==> src/rtl/memory_fetch_pkg.sv <==
// Shared opcodes, error codes, FSM states and the halt word for the memory fetch unit.
package memory_fetch_pkg;

  localparam logic [1:0] OP_IFETCH = 2'b00;
  localparam logic [1:0] OP_LOAD   = 2'b01;
  localparam logic [1:0] OP_STORE  = 2'b10;

  localparam logic [1:0] ERR_OK       = 2'b00;
  localparam logic [1:0] ERR_MISALIGN = 2'b01;
  localparam logic [1:0] ERR_TIMEOUT  = 2'b10;
  localparam logic [1:0] ERR_ILLEGAL  = 2'b11;

  localparam logic [31:0] HALT_WORD = 32'hFFFF_FFFF;

  typedef enum logic [2:0] {
    IDLE,
    SETUP,
    ACCESS,
    RECOVER,
    ERR
  } state_t;

  function automatic int max_int(input int a, input int b);
    return (a > b) ? a : b;
  endfunction

endpackage

==> src/rtl/memory_fetch_unit_if.sv <==
// CPU-side request/response and MAIN_MEMORY bus signals of the memory fetch unit.
interface memory_fetch_unit_if #(
  parameter int DATAWIDTH_BUS = 32
);
  logic                     MEMORY_FETCH_REQ_In;
  logic [1:0]               MEMORY_FETCH_OP_In;
  logic [DATAWIDTH_BUS-1:0] MEMORY_FETCH_ADDRESS_InBUS;
  logic [DATAWIDTH_BUS-1:0] MEMORY_FETCH_WRDATA_InBUS;
  logic                     MEMORY_FETCH_BUSY_Out;
  logic                     MEMORY_FETCH_DONE_Out;
  logic [1:0]               MEMORY_FETCH_ERROR_Out;
  logic [DATAWIDTH_BUS-1:0] MEMORY_FETCH_IR_OutBUS;
  logic [DATAWIDTH_BUS-1:0] MEMORY_FETCH_LDDATA_OutBUS;
  logic                     MEMORY_FETCH_HALT_Out;
  logic [DATAWIDTH_BUS-1:0] MEMORY_FETCH_MEM_ADDRESS_OutBUS;
  logic [DATAWIDTH_BUS-1:0] MEMORY_FETCH_MEM_data_OutBUS;
  logic                     MEMORY_FETCH_MEM_RD_Out;
  logic                     MEMORY_FETCH_MEM_WR_Out;
  logic [DATAWIDTH_BUS-1:0] MEMORY_FETCH_MEM_data_InBUS;
  logic                     MEMORY_FETCH_MEM_ACK_In;

  // The fetch unit's view: it serves the CPU and masters MAIN_MEMORY.
  modport master (
    input  MEMORY_FETCH_REQ_In, MEMORY_FETCH_OP_In, MEMORY_FETCH_ADDRESS_InBUS,
           MEMORY_FETCH_WRDATA_InBUS, MEMORY_FETCH_MEM_data_InBUS, MEMORY_FETCH_MEM_ACK_In,
    output MEMORY_FETCH_BUSY_Out, MEMORY_FETCH_DONE_Out, MEMORY_FETCH_ERROR_Out,
           MEMORY_FETCH_IR_OutBUS, MEMORY_FETCH_LDDATA_OutBUS, MEMORY_FETCH_HALT_Out,
           MEMORY_FETCH_MEM_ADDRESS_OutBUS, MEMORY_FETCH_MEM_data_OutBUS,
           MEMORY_FETCH_MEM_RD_Out, MEMORY_FETCH_MEM_WR_Out
  );

  modport slave (
    output MEMORY_FETCH_REQ_In, MEMORY_FETCH_OP_In, MEMORY_FETCH_ADDRESS_InBUS,
           MEMORY_FETCH_WRDATA_InBUS, MEMORY_FETCH_MEM_data_InBUS, MEMORY_FETCH_MEM_ACK_In,
    input  MEMORY_FETCH_BUSY_Out, MEMORY_FETCH_DONE_Out, MEMORY_FETCH_ERROR_Out,
           MEMORY_FETCH_IR_OutBUS, MEMORY_FETCH_LDDATA_OutBUS, MEMORY_FETCH_HALT_Out,
           MEMORY_FETCH_MEM_ADDRESS_OutBUS, MEMORY_FETCH_MEM_data_OutBUS,
           MEMORY_FETCH_MEM_RD_Out, MEMORY_FETCH_MEM_WR_Out
  );
endinterface

==> src/rtl/memory_fetch_wait_counter.sv <==
// Saturating ACCESS-cycle counter; reached flags the cycle whose increment hits the limit.
module memory_fetch_wait_counter #(
  parameter int CNT_W = 5
) (
  input  logic             clk,
  input  logic             rst,
  input  logic             clear,
  input  logic             enable,
  input  logic [CNT_W-1:0] limit,
  output logic             reached
);

  logic [CNT_W-1:0] count;
  logic [CNT_W:0]   count_inc;

  function automatic logic [CNT_W-1:0] sat_inc(input logic [CNT_W-1:0] v);
    return (v == '1) ? v : v + 1'b1;
  endfunction

  always_ff @(posedge clk) begin
    if (rst || clear) begin
      count <= '0;
    end else if (enable) begin
      count <= sat_inc(count);
    end
  end

  // Compare the post-increment value so the transition happens on the limit-th cycle.
  assign count_inc = {1'b0, count} + {{CNT_W{1'b0}}, 1'b1};
  assign reached   = enable && (count_inc >= {1'b0, limit});

endmodule

==> src/rtl/memory_fetch_unit.sv <==
// Bus master sequencing MAIN_MEMORY reads/writes for ifetch, load and store requests.
module memory_fetch_unit
  import memory_fetch_pkg::*;
#(
  parameter int DATAWIDTH_BUS = 32,
  parameter int USE_ACK       = 1,
  parameter int FIXED_WAIT    = 2,
  parameter int TIMEOUT       = 16
) (
  input logic                 MEMORY_FETCH_CLOCK_50,
  input logic                 MEMORY_FETCH_RESET_InHigh,
  memory_fetch_unit_if.master bus
);

  localparam int CNT_W = $clog2(max_int(TIMEOUT, FIXED_WAIT) + 1);
  localparam int LIMIT = (USE_ACK != 0) ? TIMEOUT : FIXED_WAIT;

  state_t                   state, state_nxt;
  logic [1:0]               op_q, err_q, err_nxt;
  logic [DATAWIDTH_BUS-1:0] ir_q, ld_q, maddr_q, mdata_q;
  logic                     halt_q, wait_reached, capture;

  memory_fetch_wait_counter #(
    .CNT_W (CNT_W)
  ) u_wait (
    .clk     (MEMORY_FETCH_CLOCK_50),
    .rst     (MEMORY_FETCH_RESET_InHigh),
    .clear   (state == SETUP),
    .enable  (state == ACCESS),
    .limit   (CNT_W'(LIMIT)),
    .reached (wait_reached)
  );

  always_comb begin
    state_nxt = state;
    err_nxt   = err_q;
    capture   = 1'b0;
    case (state)
      IDLE: begin
        if (bus.MEMORY_FETCH_REQ_In) begin
          if (bus.MEMORY_FETCH_OP_In == 2'b11 || halt_q) begin
            state_nxt = ERR;
            err_nxt   = ERR_ILLEGAL;
          end else if (bus.MEMORY_FETCH_ADDRESS_InBUS[1:0] != 2'b00) begin
            state_nxt = ERR;
            err_nxt   = ERR_MISALIGN;
          end else begin
            state_nxt = SETUP;
          end
        end
      end
      SETUP: state_nxt = ACCESS;
      ACCESS: begin
        // ACK wins over a simultaneous timeout.
        if (USE_ACK != 0) begin
          if (bus.MEMORY_FETCH_MEM_ACK_In) begin
            state_nxt = RECOVER;
            capture   = 1'b1;
          end else if (wait_reached) begin
            state_nxt = ERR;
            err_nxt   = ERR_TIMEOUT;
          end
        end else if (wait_reached) begin
          state_nxt = RECOVER;
          capture   = 1'b1;
        end
      end
      RECOVER: state_nxt = IDLE;
      ERR:     state_nxt = IDLE;
      default: state_nxt = IDLE;
    endcase
  end

  always_ff @(posedge MEMORY_FETCH_CLOCK_50) begin
    if (MEMORY_FETCH_RESET_InHigh) begin
      state   <= IDLE;
      op_q    <= OP_IFETCH;
      err_q   <= ERR_OK;
      ir_q    <= '0;
      ld_q    <= '0;
      maddr_q <= '0;
      mdata_q <= '0;
      halt_q  <= 1'b0;
    end else begin
      state <= state_nxt;
      err_q <= err_nxt;
      if (state == IDLE && bus.MEMORY_FETCH_REQ_In) begin
        op_q <= bus.MEMORY_FETCH_OP_In;
      end
      if (state == IDLE && state_nxt == SETUP) begin
        maddr_q <= bus.MEMORY_FETCH_ADDRESS_InBUS;
        mdata_q <= bus.MEMORY_FETCH_WRDATA_InBUS;
      end
      if (capture && op_q == OP_IFETCH) begin
        ir_q <= bus.MEMORY_FETCH_MEM_data_InBUS;
      end
      if (capture && op_q == OP_LOAD) begin
        ld_q <= bus.MEMORY_FETCH_MEM_data_InBUS;
      end
      // IR only changes on an ifetch capture, so in RECOVER it holds this fetch's word.
      if (state == RECOVER && op_q == OP_IFETCH && ir_q == DATAWIDTH_BUS'(HALT_WORD)) begin
        halt_q <= 1'b1;
      end
    end
  end

  assign bus.MEMORY_FETCH_BUSY_Out           = (state != IDLE);
  assign bus.MEMORY_FETCH_DONE_Out           = (state == RECOVER) || (state == ERR);
  assign bus.MEMORY_FETCH_ERROR_Out          = (state == ERR) ? err_q : ERR_OK;
  assign bus.MEMORY_FETCH_IR_OutBUS          = ir_q;
  assign bus.MEMORY_FETCH_LDDATA_OutBUS      = ld_q;
  assign bus.MEMORY_FETCH_HALT_Out           = halt_q;
  assign bus.MEMORY_FETCH_MEM_ADDRESS_OutBUS = maddr_q;
  assign bus.MEMORY_FETCH_MEM_data_OutBUS    = mdata_q;
  assign bus.MEMORY_FETCH_MEM_RD_Out         = !(state == ACCESS && op_q != OP_STORE);
  assign bus.MEMORY_FETCH_MEM_WR_Out         = !(state == ACCESS && op_q == OP_STORE);

endmodule
==> src/flat_wrapper.sv <==
// flat-port wrapper written by rule: the top's interface ports become plain ports
module memory_fetch_unit_flat import memory_fetch_pkg::*;
#(
  parameter int DATAWIDTH_BUS = 32,
  parameter int USE_ACK       = 1,
  parameter int FIXED_WAIT    = 2,
  parameter int TIMEOUT       = 16
)
  (MEMORY_FETCH_CLOCK_50, MEMORY_FETCH_RESET_InHigh, bus_MEMORY_FETCH_REQ_In, bus_MEMORY_FETCH_OP_In, bus_MEMORY_FETCH_ADDRESS_InBUS, bus_MEMORY_FETCH_WRDATA_InBUS, bus_MEMORY_FETCH_MEM_data_InBUS, bus_MEMORY_FETCH_MEM_ACK_In, bus_MEMORY_FETCH_BUSY_Out, bus_MEMORY_FETCH_DONE_Out, bus_MEMORY_FETCH_ERROR_Out, bus_MEMORY_FETCH_IR_OutBUS, bus_MEMORY_FETCH_LDDATA_OutBUS, bus_MEMORY_FETCH_HALT_Out, bus_MEMORY_FETCH_MEM_ADDRESS_OutBUS, bus_MEMORY_FETCH_MEM_data_OutBUS, bus_MEMORY_FETCH_MEM_RD_Out, bus_MEMORY_FETCH_MEM_WR_Out);
  memory_fetch_unit_if #(.DATAWIDTH_BUS(DATAWIDTH_BUS)) bus_i ();
  input logic MEMORY_FETCH_CLOCK_50;
  input logic MEMORY_FETCH_RESET_InHigh;
  input wire logic [$bits(bus_i.MEMORY_FETCH_REQ_In)-1:0] bus_MEMORY_FETCH_REQ_In;
  input wire logic [$bits(bus_i.MEMORY_FETCH_OP_In)-1:0] bus_MEMORY_FETCH_OP_In;
  input wire logic [$bits(bus_i.MEMORY_FETCH_ADDRESS_InBUS)-1:0] bus_MEMORY_FETCH_ADDRESS_InBUS;
  input wire logic [$bits(bus_i.MEMORY_FETCH_WRDATA_InBUS)-1:0] bus_MEMORY_FETCH_WRDATA_InBUS;
  input wire logic [$bits(bus_i.MEMORY_FETCH_MEM_data_InBUS)-1:0] bus_MEMORY_FETCH_MEM_data_InBUS;
  input wire logic [$bits(bus_i.MEMORY_FETCH_MEM_ACK_In)-1:0] bus_MEMORY_FETCH_MEM_ACK_In;
  output wire logic [$bits(bus_i.MEMORY_FETCH_BUSY_Out)-1:0] bus_MEMORY_FETCH_BUSY_Out;
  output wire logic [$bits(bus_i.MEMORY_FETCH_DONE_Out)-1:0] bus_MEMORY_FETCH_DONE_Out;
  output wire logic [$bits(bus_i.MEMORY_FETCH_ERROR_Out)-1:0] bus_MEMORY_FETCH_ERROR_Out;
  output wire logic [$bits(bus_i.MEMORY_FETCH_IR_OutBUS)-1:0] bus_MEMORY_FETCH_IR_OutBUS;
  output wire logic [$bits(bus_i.MEMORY_FETCH_LDDATA_OutBUS)-1:0] bus_MEMORY_FETCH_LDDATA_OutBUS;
  output wire logic [$bits(bus_i.MEMORY_FETCH_HALT_Out)-1:0] bus_MEMORY_FETCH_HALT_Out;
  output wire logic [$bits(bus_i.MEMORY_FETCH_MEM_ADDRESS_OutBUS)-1:0] bus_MEMORY_FETCH_MEM_ADDRESS_OutBUS;
  output wire logic [$bits(bus_i.MEMORY_FETCH_MEM_data_OutBUS)-1:0] bus_MEMORY_FETCH_MEM_data_OutBUS;
  output wire logic [$bits(bus_i.MEMORY_FETCH_MEM_RD_Out)-1:0] bus_MEMORY_FETCH_MEM_RD_Out;
  output wire logic [$bits(bus_i.MEMORY_FETCH_MEM_WR_Out)-1:0] bus_MEMORY_FETCH_MEM_WR_Out;
  assign bus_i.MEMORY_FETCH_REQ_In = bus_MEMORY_FETCH_REQ_In;
  assign bus_i.MEMORY_FETCH_OP_In = bus_MEMORY_FETCH_OP_In;
  assign bus_i.MEMORY_FETCH_ADDRESS_InBUS = bus_MEMORY_FETCH_ADDRESS_InBUS;
  assign bus_i.MEMORY_FETCH_WRDATA_InBUS = bus_MEMORY_FETCH_WRDATA_InBUS;
  assign bus_i.MEMORY_FETCH_MEM_data_InBUS = bus_MEMORY_FETCH_MEM_data_InBUS;
  assign bus_i.MEMORY_FETCH_MEM_ACK_In = bus_MEMORY_FETCH_MEM_ACK_In;
  assign bus_MEMORY_FETCH_BUSY_Out = bus_i.MEMORY_FETCH_BUSY_Out;
  assign bus_MEMORY_FETCH_DONE_Out = bus_i.MEMORY_FETCH_DONE_Out;
  assign bus_MEMORY_FETCH_ERROR_Out = bus_i.MEMORY_FETCH_ERROR_Out;
  assign bus_MEMORY_FETCH_IR_OutBUS = bus_i.MEMORY_FETCH_IR_OutBUS;
  assign bus_MEMORY_FETCH_LDDATA_OutBUS = bus_i.MEMORY_FETCH_LDDATA_OutBUS;
  assign bus_MEMORY_FETCH_HALT_Out = bus_i.MEMORY_FETCH_HALT_Out;
  assign bus_MEMORY_FETCH_MEM_ADDRESS_OutBUS = bus_i.MEMORY_FETCH_MEM_ADDRESS_OutBUS;
  assign bus_MEMORY_FETCH_MEM_data_OutBUS = bus_i.MEMORY_FETCH_MEM_data_OutBUS;
  assign bus_MEMORY_FETCH_MEM_RD_Out = bus_i.MEMORY_FETCH_MEM_RD_Out;
  assign bus_MEMORY_FETCH_MEM_WR_Out = bus_i.MEMORY_FETCH_MEM_WR_Out;
  memory_fetch_unit #(.DATAWIDTH_BUS(DATAWIDTH_BUS), .USE_ACK(USE_ACK), .FIXED_WAIT(FIXED_WAIT), .TIMEOUT(TIMEOUT)) u_core (.MEMORY_FETCH_CLOCK_50(MEMORY_FETCH_CLOCK_50), .MEMORY_FETCH_RESET_InHigh(MEMORY_FETCH_RESET_InHigh), .bus(bus_i));
endmodule
==> config.mk <==
export PLATFORM = asap7
export DESIGN_NAME = memory_fetch_unit_flat
export DESIGN_NICKNAME = d
export VERILOG_FILES = /design/src/rtl/memory_fetch_pkg.sv /design/src/rtl/memory_fetch_unit_if.sv /design/src/rtl/memory_fetch_wait_counter.sv /design/src/rtl/memory_fetch_unit.sv /design/src/flat_wrapper.sv
export SDC_FILE = /design/constraint.sdc
export NUM_CORES = 1
export LEC_CHECK = 0
export ABC_AREA = 1
export BUFFER_PORTS_ARGS = -buffer_cell BUFx2_ASAP7_75t_R
export CAP_MARGIN = 5
export CORE_UTILIZATION = 40
export CORNER = WC
export CTS_BUF_LIST = BUFx8_ASAP7_75t_R
export DETAILED_ROUTE_END_ITERATION = 7
export GPL_TIMING_DRIVEN = 0
export PLACE_DENSITY = 0.77
export RECOVER_POWER = 50
export SLEW_MARGIN = 25
export SYNTH_ARGS = -nofsm -noshare
export SYNTH_HDL_FRONTEND = slang
export SYNTH_HIERARCHICAL = 1
export SYNTH_MINIMUM_KEEP_SIZE = 0
export SYNTH_SLANG_ARGS = --single-unit
==> constraint.sdc <==
# times in ps, capacitances in fF
create_clock -name MEMORY_FETCH_CLOCK_50 -period 720 [get_ports MEMORY_FETCH_CLOCK_50]
set_clock_uncertainty 15 [all_clocks]
set_input_delay 36 -clock MEMORY_FETCH_CLOCK_50 [delete_from_list [all_inputs] [get_ports MEMORY_FETCH_CLOCK_50]]
set_output_delay 36 -clock MEMORY_FETCH_CLOCK_50 [all_outputs]
set_load 3 [all_outputs]
# --- Yosys cells after proc, flatten, opt, wreduce, memory -nomap -nowiden ---
# Cells that the tools add are included.
op_classes:
  addsub: 2
  n_reduce_logical: 21
  magnitude_cmp: 1
  eq_ne: 15
  bitwise: 1
  mux: 15
op_table:
  columns: ["op", "count"]
  rows:
  - ["32-bit equality test (second input constant)", 1]
  - ["3-bit 2-to-1 mux", 5]
  - ["2-bit 2-to-1 mux", 6]
  - ["1-bit logical AND", 9]
  - ["3-bit one-hot mux with 3 select lines", 1]
  - ["5-bit by 1-bit adder with 6-bit output (second input constant)", 1]
  - ["3-bit by 1-bit equality test with 1-bit output (second input constant)", 2]
  - ["3-bit by 2-bit equality test with 1-bit output (second input constant)", 2]
  - ["6-bit by 5-bit >= comparator with 1-bit output (second input constant)", 1]
  - ["2-bit inequality test (second input constant)", 3]
  - ["5-bit by 1-bit adder with 5-bit output (second input constant)", 1]
  - ["5-bit equality test (second input constant)", 1]
  - ["5-bit AND reduction", 1]
  - ["2-bit equality test (second input constant)", 2]
  - ["2-bit one-hot mux with 2 select lines", 1]
  - ["2-bit nonzero test", 2]
  - ["3-bit equality test (second input constant)", 1]
  - ["3-bit zero test", 1]
  - ["1-bit logical OR", 3]
  - ["3-bit by 1-bit inequality test with 1-bit output (second input constant)", 1]
  - ["3-bit nonzero test", 1]
  - ["2-bit by 1-bit equality test with 1-bit output (second input constant)", 1]
  - ["1-bit zero test", 2]
  - ["2-bit zero test", 1]
  - ["other kinds (4)", 5]
totals:
  ff_bits: 141
  wordCells: 64
  inputBits: 102
  out_inout_bits: 135

# --- Longest topological paths before layout ---
# Gate-level depths: netlist of run 1.
depth:
  word_depth: 8
  depth_mapped: 16
  depth_no_buf: 16

# --- Modules after synthesis ---
# The synthesis of run 1 kept the hierarchy.
modules_own_cells:
  columns: ["mod", "seq_area_each_um2", "area_each_um2", "n_inst", "cells_each"]
  rows:
  - ["memory_fetch_unit", 39.658, 92.175, 1, 757]
  - ["memory_fetch_wait_counter", 1.458, 7.523, 1, 65]

# --- Worst setup path after synthesis of run 1 ---
# No wires, ideal clock.
synth_timing:
  path_kind: "register to register"
  start: "register u_core.u_wait.count[0]"
  end: "register u_core.err_q[1]"
  path_buffers: 0
  stages_incl_launch_ff: 17
  setup_ps: 29.2
  required_ps: 675.8
  synth_period_minus_slack_ps: 552.4
  t_arrival_ps: 508.3
  slack_ps: 167.6
  cell_sequence: "DFFHQNx1 > NOR2x2 > NAND2x2 > INVx1 > FAx1 > INVx1 > OAI21x1 > NOR2x1 > NAND2x1 > NOR2x1 > NAND2x1 > AOI21x1 > INVx1 > NOR2x1 > NAND2x1 > AND3x1 > NOR2x1"
synth_between:
  elab_chain_len: 5
synth_rtl:
  columns: ["item", "line_no", "text"]
  rows:
  - ["start, declared", "memory_fetch_wait_counter.sv:13", "logic [CNT_W-1:0] count;"]
  - ["start signal, assigned", "memory_fetch_wait_counter.sv:24", "count <= sat_inc(count);"]
  - ["5-bit by 1-bit adder with 6-bit output", "memory_fetch_wait_counter.sv:29", "assign count_inc = {1'b0, count} + {{CNT_W{1'b0}}, 1'b1};"]
  - ["6-bit by 5-bit >= comparator with 1-bit output", "memory_fetch_wait_counter.sv:30", "assign reached = enable && (count_inc >= {1'b0, limit});"]
  - ["1-bit logical AND", "memory_fetch_wait_counter.sv:30", null]
  - ["named net u_core.wait_reached", "memory_fetch_unit.sv:21", "logic halt_q, wait_reached, capture;"]
  - ["2-bit by 1-bit inequality test with 1-bit output (no line)", null, null]
  - ["5-bit AND reduction (no line)", null, null]
  - ["end signal, assigned", "memory_fetch_unit.sv:86", "err_q <= err_nxt;"]
  - ["end, declared", "memory_fetch_unit.sv:19", "logic [1:0] op_q, err_q, err_nxt;"]
# The timed path passes the listed nets, and every way through them passes these cells.
# A chain may end at the register's enable or synchronous reset.

# --- Worst setup path after layout of run 1 ---
# Same ends and word-level chain as after synthesis.

==> results of run 1 <==
[cell usage after synthesis, drive strengths merged]
cell type and instances:
TIELO 1, BUF 60, INV 190, OA21 4, XOR2 3, OAI21 68
OR3 68, NAND3 1, AND2 4, AND3 8, AO21 66, NAND2 30
TIEHI 1, OA211 5, NOR2 33, DFFHQN 141, AOI21 137, FA 1
AND4 1
[metal layers]
layer | GRT usage [%] | vias to the layer above | wire, um
M7 | 0 | - | 0
M6 | 0 | 0 | 0
M5 | 2.22 | 0 | 69
M4 | 3.86 | 86 | 267
M3 | 19.2 | 516 | 1200
M2 | 23.0 | 4352 | 1010
M1 | - | 3415 | -
[sequential cells by signal, summed over array words and instances, names as in the netlist]
signal                                      flops
u_core/bus.MEMORY_FETCH_IR_OutBUS              32
u_core/bus.MEMORY_FETCH_LDDATA_OutBUS          32
u_core/bus.MEMORY_FETCH_MEM_ADDRESS_OutBUS     32
u_core/bus.MEMORY_FETCH_MEM_data_OutBUS        32
u_core/u_wait/count                             5
u_core/state                                    3
u_core/err_q                                    2
u_core/op_q                                     2
u_core/bus.MEMORY_FETCH_HALT_Out                1
[worst paths after layout]
path	start	endpoint	cells past startpoint
setup / recovery	u_core/u_wait/count[0]	u_core/err_q[1]	16
hold / removal	bus_MEMORY_FETCH_MEM_ACK_In	u_core/state[2]	4
setup reg to reg	u_core/u_wait/count[0]	u_core/err_q[1]	16
hold reg to reg	u_core/bus.MEMORY_FETCH_MEM_ADDRESS_OutBUS[3]	u_core/bus.MEMORY_FETCH_MEM_ADDRESS_OutBUS[3]	1
[metrics by stage]
stage                     cell area (um2)  cells  worst slack, ps
after floorplan                       100    831              168
after global placement                121   1183              131
after detailed placement              121   1183              129
after CTS                             137   1372              124
after global routing                  137   1372             73.3
final                                 137   1372              107
[cells by family (layout without fill, tap and decap cells)]
family          after synthesis  after routing  share of synthesized area [%]
simple gates                145            145                           13.4
xor+xnor                      3              3                          0.497
compound gates              280            280                           30.8
buf+inv                     250            675                           13.8
fa+ha+maj                     1              1                          0.205
other cells                   2             11                         0.0877
flops                       141            141                           41.2
[where the power goes]
group	internal, mW	switching, mW	total [mW]
Combinational	0.0300	0.0379	0.0693
Clock	0.0750	0.0778	0.153
Sequential	0.190	0.00408	0.195
[final cells by class]
cell class / instances / area, um2
Fill cell: 1223 / 109
Multi-Input combinational cell: 429 / 44.6
Sequential cell: 141 / 41.1
Timing Repair Buffer: 393 / 28.6
Inverter: 190 / 8.37
Buffer: 60 / 5.28
Tap cell: 116 / 3.38
Clock buffer: 18 / 3.15
Clock inverter: 14 / 1.76
Tie cell: 11 / 0.481
[repair_timing]
action / CTS / global route
endpoints found under the hold margin: 128 / 0
resized for setup: 0 / 0
hold buffers: 157 / 0
[worst max-delay path: cells and delay by family (launching register included)]
family          cells  cell delay, ps
compound gates      2              31
simple gates       10             319
flops               1             115
buf+inv             3              67
fa+ha+maj           1              57
==> summary.md, run 1 <==
| Metric | Value |
|---|---|
| Max Cap Violations | 0 |
| Worst Setup End Kind | register |
| Clk buf depth | 2 |
| Pwr/cell area | 3050 nW/um2 |
| Post-route minimum period | 613 ps |
| CTS Buf Count | 17 |
| Initial Util | 40.5% |
| Die area | 316 um2 |
| Avg WL per Cell | 1.86 um |
| Post CTS Setup Buffer Count | 0 |
| CORE AREA | 246 um2 |
| Crit share post-route | 85.2% |
| Area Overhead vs Synth | 37.2% |
| Number of vias per cell | 6.10 |
| Syn Area/Cell | 0.121 um2 |
| Seq/Total Area, Yosys | 41.2% |
| ANT cells | 0 |
| Grt total ovfl | 0 |
| CP dominant cell by count | NOR2x1 |
| Commonest non-fill, non-tap cell in the layout | BUFx2 |
| TNS Setup | 0 ps |
| Synth area leader | DFFHQNx1 |
| Root buf cell | BUFx8 |
| Vias | 8369 |
| First-pass GRT wire length | 4.07 mm |
| Routed WL | 2.55 mm |
| Worst hold slack | 7.00 ps |
| Post-synthesis cell type count | 30 |
| CP max stage delay | 115 ps |
| Clk sinks | 141 |
| Fmax | 1.63 GHz |
| Share of cells above drive strength 1 | 40.5% |
| Layout Utilization | 55.6% |
| Crit-path max FO | 5 |
| Setup CP Type | register to register |
| Status | complete, no violations |
| CTS tree | built |
| Overall Global Routing Usage | 9.86% |
| Final hold violation count | 0 |
| Remaining antenna violation count | 0 |
| Die X | 17.8 um |
| Commonest cells after routing, fill and taps aside | BUFx2 (435), INVx1 (187), DFFHQNx1 (141), AOI21x1 (137) |
| Worst skew pair latency | 91 ps |
| DP HPWL | 1.88 mm |
| Worst Hold Class | input pin to register |
| Row Count | 58 |
| Tightest Pin Transition | 130 ps |
| Yosys warning count | 34 |
| Register bit count reported by yosys | 141 |
| H-tree level count | 4 |
| DRC errors left | 0 |
| Static Leak | 1860 nW |
| Gpl congestion | 0.544 |
| VDD IR max | 1580 uV |
| Crit-path cells | NOR2x1, NAND2x2, INVx1, FAx1, INVx1, OAI21x1, NOR2x1, NAND2x1, NOR2x1, NAND2x1, AOI21x1, INVx1, NOR2x1, NAND2x1, AND3x1, NOR2x1 |
| Boundary pin count | 237 |
| Tot Pwr | 0.417 mW |
| Synth top area share | 41.2% |
| Final Max Slew Viols | 0 |
| Rel. slew slack | 59.4% |
| FF-to-FF setup slack | 107 ps |
| Die H | 17.8 um |
| Critical Path Slowest Stage Cell | DFFHQNx1 |
| Synthesized area | 99.7 um2 |
| WP data required | 788 ps |
| Crit path DAT | 681 ps |
| Port bufs | 236 |
| Reg clk slew, reported paths | 26 ps |
| Largest net degree at the start of global routing | 17 |
| CP startpoint kind | register |
| RSZ-0062 raised after global routing | no |
| TritonRoute pass-1 iters | 4 |
| Final setup fails | 0 |
| Synth area leaders | DFFHQNx1 (41%), AOI21x1 (16%), INVx1 (8.2%), OAI21x1 (8.0%), OR3x1 (6.0%) |
| Iteration-0 DRC Markers | 114 |
| Vias in the first global route | 8034 |
| Nets@finish | 1346 |
| Post-Synthesis Cells | 822 |
(Power assumes the default switching activity.)
==> run 2: changes to the inputs <==
- CORE_UTILIZATION: 40 -> 30
- PLACE_DENSITY: 0.77 -> 0.65
==> summary.md, run 2 (synthesis results as in run 1) <==
| Metric | Value |
|---|---|
| Status | complete, no violations |
| Gpl congestion | 0.555 |
| Remaining antenna violation count | 0 |
| Layout Utilization | 42.2% |
| Clk buf depth | 2 |
| Die X | 20.2 um |
| Post-route minimum period | 617 ps |
| TNS Setup | 0 ps |
| Root buf cell | BUFx8 |
| Die H | 20.2 um |
| Share of cells above drive strength 1 | 40.5% |
| Clk sinks | 141 |
| CORE AREA | 329 um2 |
| Grt total ovfl | 0 |
| Commonest cells after routing, fill and taps aside | BUFx2 (435), INVx1 (187), DFFHQNx1 (141), AOI21x1 (137) |
| CP startpoint kind | register |
| # placed instances | 1201 |
| DP HPWL | 1.99 mm |
| Critical Path Slowest Stage Cell | DFFHQNx1 |
| Overall Global Routing Usage | 7.95% |
| WP data required | 791 ps |
| DRC errors left | 0 |
| Setup CP Type | register to register |
| CP dominant cell by count | NOR2x1 |
| Boundary pin count | 237 |
| Worst hold slack | 5.50 ps |
| Initial Util | 30.3% |
| # fillers | 1599 |
| First-pass GRT wire length | 4.20 mm |
| Worst Setup End Kind | register |
| CP max stage delay | 116 ps |
| Worst skew pair latency | 93 ps |
| Avg WL per Cell | 1.92 um |
| H-tree level count | 4 |
| CTS tree | built |
| Crit-path max FO | 5 |
| Final setup fails | 0 |
| Die area | 409 um2 |
| Static Leak | 1860 nW |
| Area Overhead vs Synth | 39.4% |
| Vias in the first global route | 8181 |
| Worst Hold Class | input pin to register |
| Crit path DAT | 688 ps |
| Final Max Slew Viols | 0 |
| WP buf/inv | 3 |
| Reg clk slew, reported paths | 30 ps |
| Fmax | 1.62 GHz |
| Port bufs | 236 |
| Routed WL | 2.67 mm |
| VDD IR max | 1290 uV |
| Post CTS Setup Buffer Count | 0 |
| RSZ-0062 raised after global routing | no |
| Crit share post-route | 85.7% |
| Iteration-0 DRC Markers | 161 |
| CTS Buf Count | 17 |
| Largest net degree at the start of global routing | 17 |
| Vias | 8415 |
| Cts repair resizes | 0 |
| Fin cells | 1390 |
| Number of vias per cell | 6.05 |
| Row Count | 67 |
| Commonest non-fill, non-tap cell in the layout | BUFx2 |
| Max Cap Violations | 0 |
| Crit-path cells | NOR2x1, NAND2x2, INVx1, FAx1, INVx1, OAI21x1, NOR2x1, NAND2x1, NOR2x1, NAND2x1, AOI21x1, INVx1, NOR2x1, NAND2x1, AND3x1, NOR2x1 |
| Nets@finish | 1346 |
| ANT cells | 0 |
| TritonRoute pass-1 iters | 3 |
| Tightest Pin Transition | 121 ps |
| Pwr/cell area | 3090 nW/um2 |
| Top delay family on crit path | simple AND/OR/NAND/NOR gates |
| Final hold violation count | 0 |
| Rel. slew slack | 62.2% |
run 2: power by group:
| group | internal, mW | total, mW | switching [mW] |
|---|---|---|---|
| registers | 0.190 | 0.195 | 0.00405 |
| logic | 0.0300 | 0.0695 | 0.0381 |
| clock network | 0.0754 | 0.165 | 0.0894 |
run 2: layout make-up:
type / count / area [um2] / area share (%)
plain buffers: 60 / 5.28 / 3.80
flip-flops and latches: 141 / 41.1 / 29.6
clock buffers: 17 / 2.97 / 2.14
tie cells: 11 / 0.481 / 0.346
well taps: 134 / 3.91 / 2.81
inverters: 190 / 8.37 / 6.02
repair buffers: 393 / 28.6 / 20.6
clock inverters: 15 / 3.59 / 2.58
multi-input cells: 429 / 44.6 / 32.1
run 2: tightest hold or removal path, delay by kind of cell:
family	cells	cell delay, ps
buffers and inverters	3	62
AOI/OAI and AO/OA	1	13
and+or+nand+nor	1	25
run 2: path summary, 6_finish.rpt:
| check | endpoint | cells after the start | startpoint | slack (ps) |
|---|---|---|---|---|
| worst min register to register | u_core/bus.MEMORY_FETCH_MEM_ADDRESS_OutBUS[12] | 1 | u_core/bus.MEMORY_FETCH_MEM_ADDRESS_OutBUS[12] | 63 |
| worst min-delay path | u_core/bus.MEMORY_FETCH_IR_OutBUS[16] | 5 | bus_MEMORY_FETCH_MEM_data_InBUS[16] | 6 |
| worst max-delay path | u_core/err_q[1] | 16 | u_core/u_wait/count[0] | 103 |
| worst max register to register | u_core/err_q[1] | 16 | u_core/u_wait/count[0] | 103 |
run 2: what timing repair did:
action                                  4_1_cts  5_1_grt
hold buffers                                157        0
endpoints found under the setup margin        0        0
hold endpoints to repair                    128        0
run 2: stage by stage:
stage          area (um2)  power, mW  setup WS [ps]
4_1_cts               139      0.431            124
3_5_place_dp          121      0.259            127
6_report              139      0.429            103
5_1_grt               139      0.441           83.1
2_1_floorplan         100      0.239            168
3_3_place_gp          121      0.259            129
run 2: metal layers:
metal  track usage (%)  vias up  part of all wire, %  wire (um)
M7                   0        -                    0          0
M6                   0        0                    0          0
M5                1.54        0                  2.4         63
M4                3.42       90                   11        284
M3                15.0      509                   45       1190
M2                18.8     4400                   42       1130
M1                   -     3416                    -          -
==> run 3: changes to the inputs <==
- SYNTH_HIERARCHICAL: 1 -> default
- SYNTH_MINIMUM_KEEP_SIZE: 0 -> default
==> summary.md, run 3 <==
| Metric | Value |
|---|---|
| FF-to-FF Start | u_core.state[1] |
| Top-count cell post-synth | INVx1 |
| M2 WL | 1.11 mm |
| Iteration-0 DRC Markers | 109 |
| Final setup margin | 211 ps |
| Grt total ovfl | 0 |
| Die H | 20.0 um |
| Post CTS Setup Buffer Count | 0 |
| Predominant post-synthesis flop cell | DFFHQNx1 |
| Share of cells above drive strength 1 | 41.4% |
| H-tree level count | 4 |
| Status | complete, no violations |
| Post-synthesis cell type count | 24 |
| Crit path DAT | 458 ps |
| Seq/Total Area, Yosys | 42.1% |
| Largest net degree at the start of global routing | 17 |
| Die area | 401 um2 |
| TritonRoute pass-1 iters | 3 |
| Static Leak | 1850 nW |
| Async set-reset flop share out of synthesis | 0% |
| WP buf/inv | 4 |
| Row Count | 66 |
| Initial Util | 30.4% |
| Layout Utilization | 42.5% |
| Vias in the first global route | 7934 |
| Post-route minimum period | 509 ps |
| Synthesized area | 97.6 um2 |
| VDD IR max | 1210 uV |
| Worst skew pair latency | 94 ps |
| Worst Setup End Kind | output pin |
| Setup CP Type | register to output pin |
| Nets@finish | 1307 |
| Crit-path max FO | 10 |
| Port bufs | 235 |
| CTS Buf Count | 17 |
| DRC errors left | 0 |
| Tightest Pin Transition | 105 ps |
| Clk buf depth | 2 |
| Register bit count reported by yosys | 141 |
| Commonest cells after routing, fill and taps aside | BUFx2 (430), INVx1 (178), DFFHQNx1 (141), AOI21x1 (135), AO21x1 (69) |
| Synth top area share | 42.1% |
| WP data required | 669 ps |
| CORE AREA | 320 um2 |
| Commonest cells in the netlist | INVx1 (178), DFFHQNx1 (141), AOI21x1 (135) |
| Post-DP Area | 119 um2 |
| Vias | 8254 |
| Worst Hold Class | input pin to register |
| Remaining antenna violation count | 0 |
| Crit share post-route | 70.6% |
| M4 Wirelength | 294 um |
| Crit-path cells | INVx1, AND3x1, BUFx2, INVx1, OR3x1, BUFx2 |
| Reg clk slew, reported paths | 33 ps |
| CP max stage delay | 100 ps |
| Area Overhead vs Synth | 39.7% |
| TNS Setup | 0 ps |
| Post-Place Setup Slack | 295 ps |
| Post-Synthesis Cells | 787 |
| Yosys warning count | 1 |
| Avg WL per Cell | 1.95 um |
| Number of vias per cell | 6.11 |
| Root buf cell | BUFx8 |
| Final hold violation count | 0 |
| Final Max Slew Viols | 0 |
| Rel. slew slack | 67.3% |
| Hold_sp | bus_MEMORY_FETCH_MEM_data_InBUS[20] |
| Pwr/cell area | 3120 nW/um2 |
| Synth area leader | DFFHQNx1 |
| # fillers | 1553 |
| Boundary pin count | 237 |
| ANT cells | 0 |
| CTS tree | built |
| First-pass GRT wire length | 4.14 mm |
| Final Cell Area | 136 um2 |
| RSZ-0062 raised after global routing | no |
| DP HPWL | 1.96 mm |
| FF-to-FF setup slack | 276 ps |
| Syn Area/Cell | 0.124 um2 |
| Commonest non-fill, non-tap cell in the layout | BUFx2 |
| Length of routed M3 wiring | 1.15 mm |
| Syn Nets | 889 |
| Final setup fails | 0 |
| Max Cap Violations | 0 |
| Fmax | 1.97 GHz |
| Die X | 20.0 um |
| Clk sinks | 141 |
| Gpl congestion | 0.557 |
| Routed WL | 2.63 mm |
| Synth area leaders | DFFHQNx1 (42%), AOI21x1 (16%), OAI21x1 (8.1%), INVx1 (8.0%), AO21x1 (6.2%) |
| Critical Path Slowest Stage Cell | DFFHQNx1 |
| Top delay family on crit path | buffers and inverters |
| CP startpoint kind | register |
| Worst setup path startpoint | u_core.state[1] |
| Overall Global Routing Usage | 7.99% |
[run 3: cell type report]
cell class,instances,area [um2],area share [%]
multi-input cells,411,42.9,31.5
flip-flops and latches,141,41.1,30.2
repair buffers,399,29.1,21.3
inverters,180,7.90,5.80
plain buffers,55,5.60,4.11
well taps,132,3.85,2.82
clock buffers,18,3.15,2.31
clock inverters,14,2.76,2.02
[run 3: kinds of logic (layout without fill, tap and decap cells)]
kind of cell | count (synthesis) | in the layout | synth area share (%)
AOI/OAI and AO/OA | 278 | 278 | 31.1
buffers and inverters | 235 | 666 | 13.9
DFF | 141 | 141 | 42.1
and+or+nand+nor | 132 | 132 | 12.7
xor gates and xnor gates | 1 | 1 | 0.164
[run 3: per-stage QoR]
step	hold WS, ps	std cells	power, mW
detailed placement	60.2	1154	0.259
CTS	4.51	1350	0.428
global route	5.34	1350	0.438
global placement	59.2	1154	0.259
floorplan	30.6	787	0.239
finish	5.41	1350	0.425
[run 3: per-layer routing]
metal / up-vias / share of wire (%) / global-route usage [%]
M5: 0 / 3.0 / 2.04
M3: 529 / 44 / 14.6
M2: 4315 / 42 / 19.5
M4: 76 / 11 / 2.94
M6: 0 / 0 / 0
M1: 3334 / - / -
M7: - / 0 / 0
[run 3: final timing paths]
check / endpoint / cells after the start
worst max-delay path: bus_MEMORY_FETCH_MEM_WR_Out / 6
worst min-delay path: u_core.bus.MEMORY_FETCH_IR_OutBUS[20] / 5
worst max register to register: u_core.bus.MEMORY_FETCH_IR_OutBUS[10] / 8
worst min register to register: u_core.bus.MEMORY_FETCH_MEM_data_OutBUS[24] / 1
[run 3: repair_timing]
action                    CTS  global route
hold endpoints to repair  130             0
gates resized for setup     0             0
hold buffers              164             0
[run 3: power by group]
part	internal (mW)	switching (mW)	leakage, nW
Combinational	0.0302	0.0383	1400
Sequential	0.190	0.00380	361
Clock	0.0770	0.0837	85.7
[run 3: worst register-to-register path, stage delays in order (launching register included)]
cell      delay [ps]
DFFHQNx1         100
INVx1             29
AND3x1            40
BUFx2             56
NAND2x2           37
BUFx12f           41
BUFx12f           35
OR3x1             48
AOI21x1           19
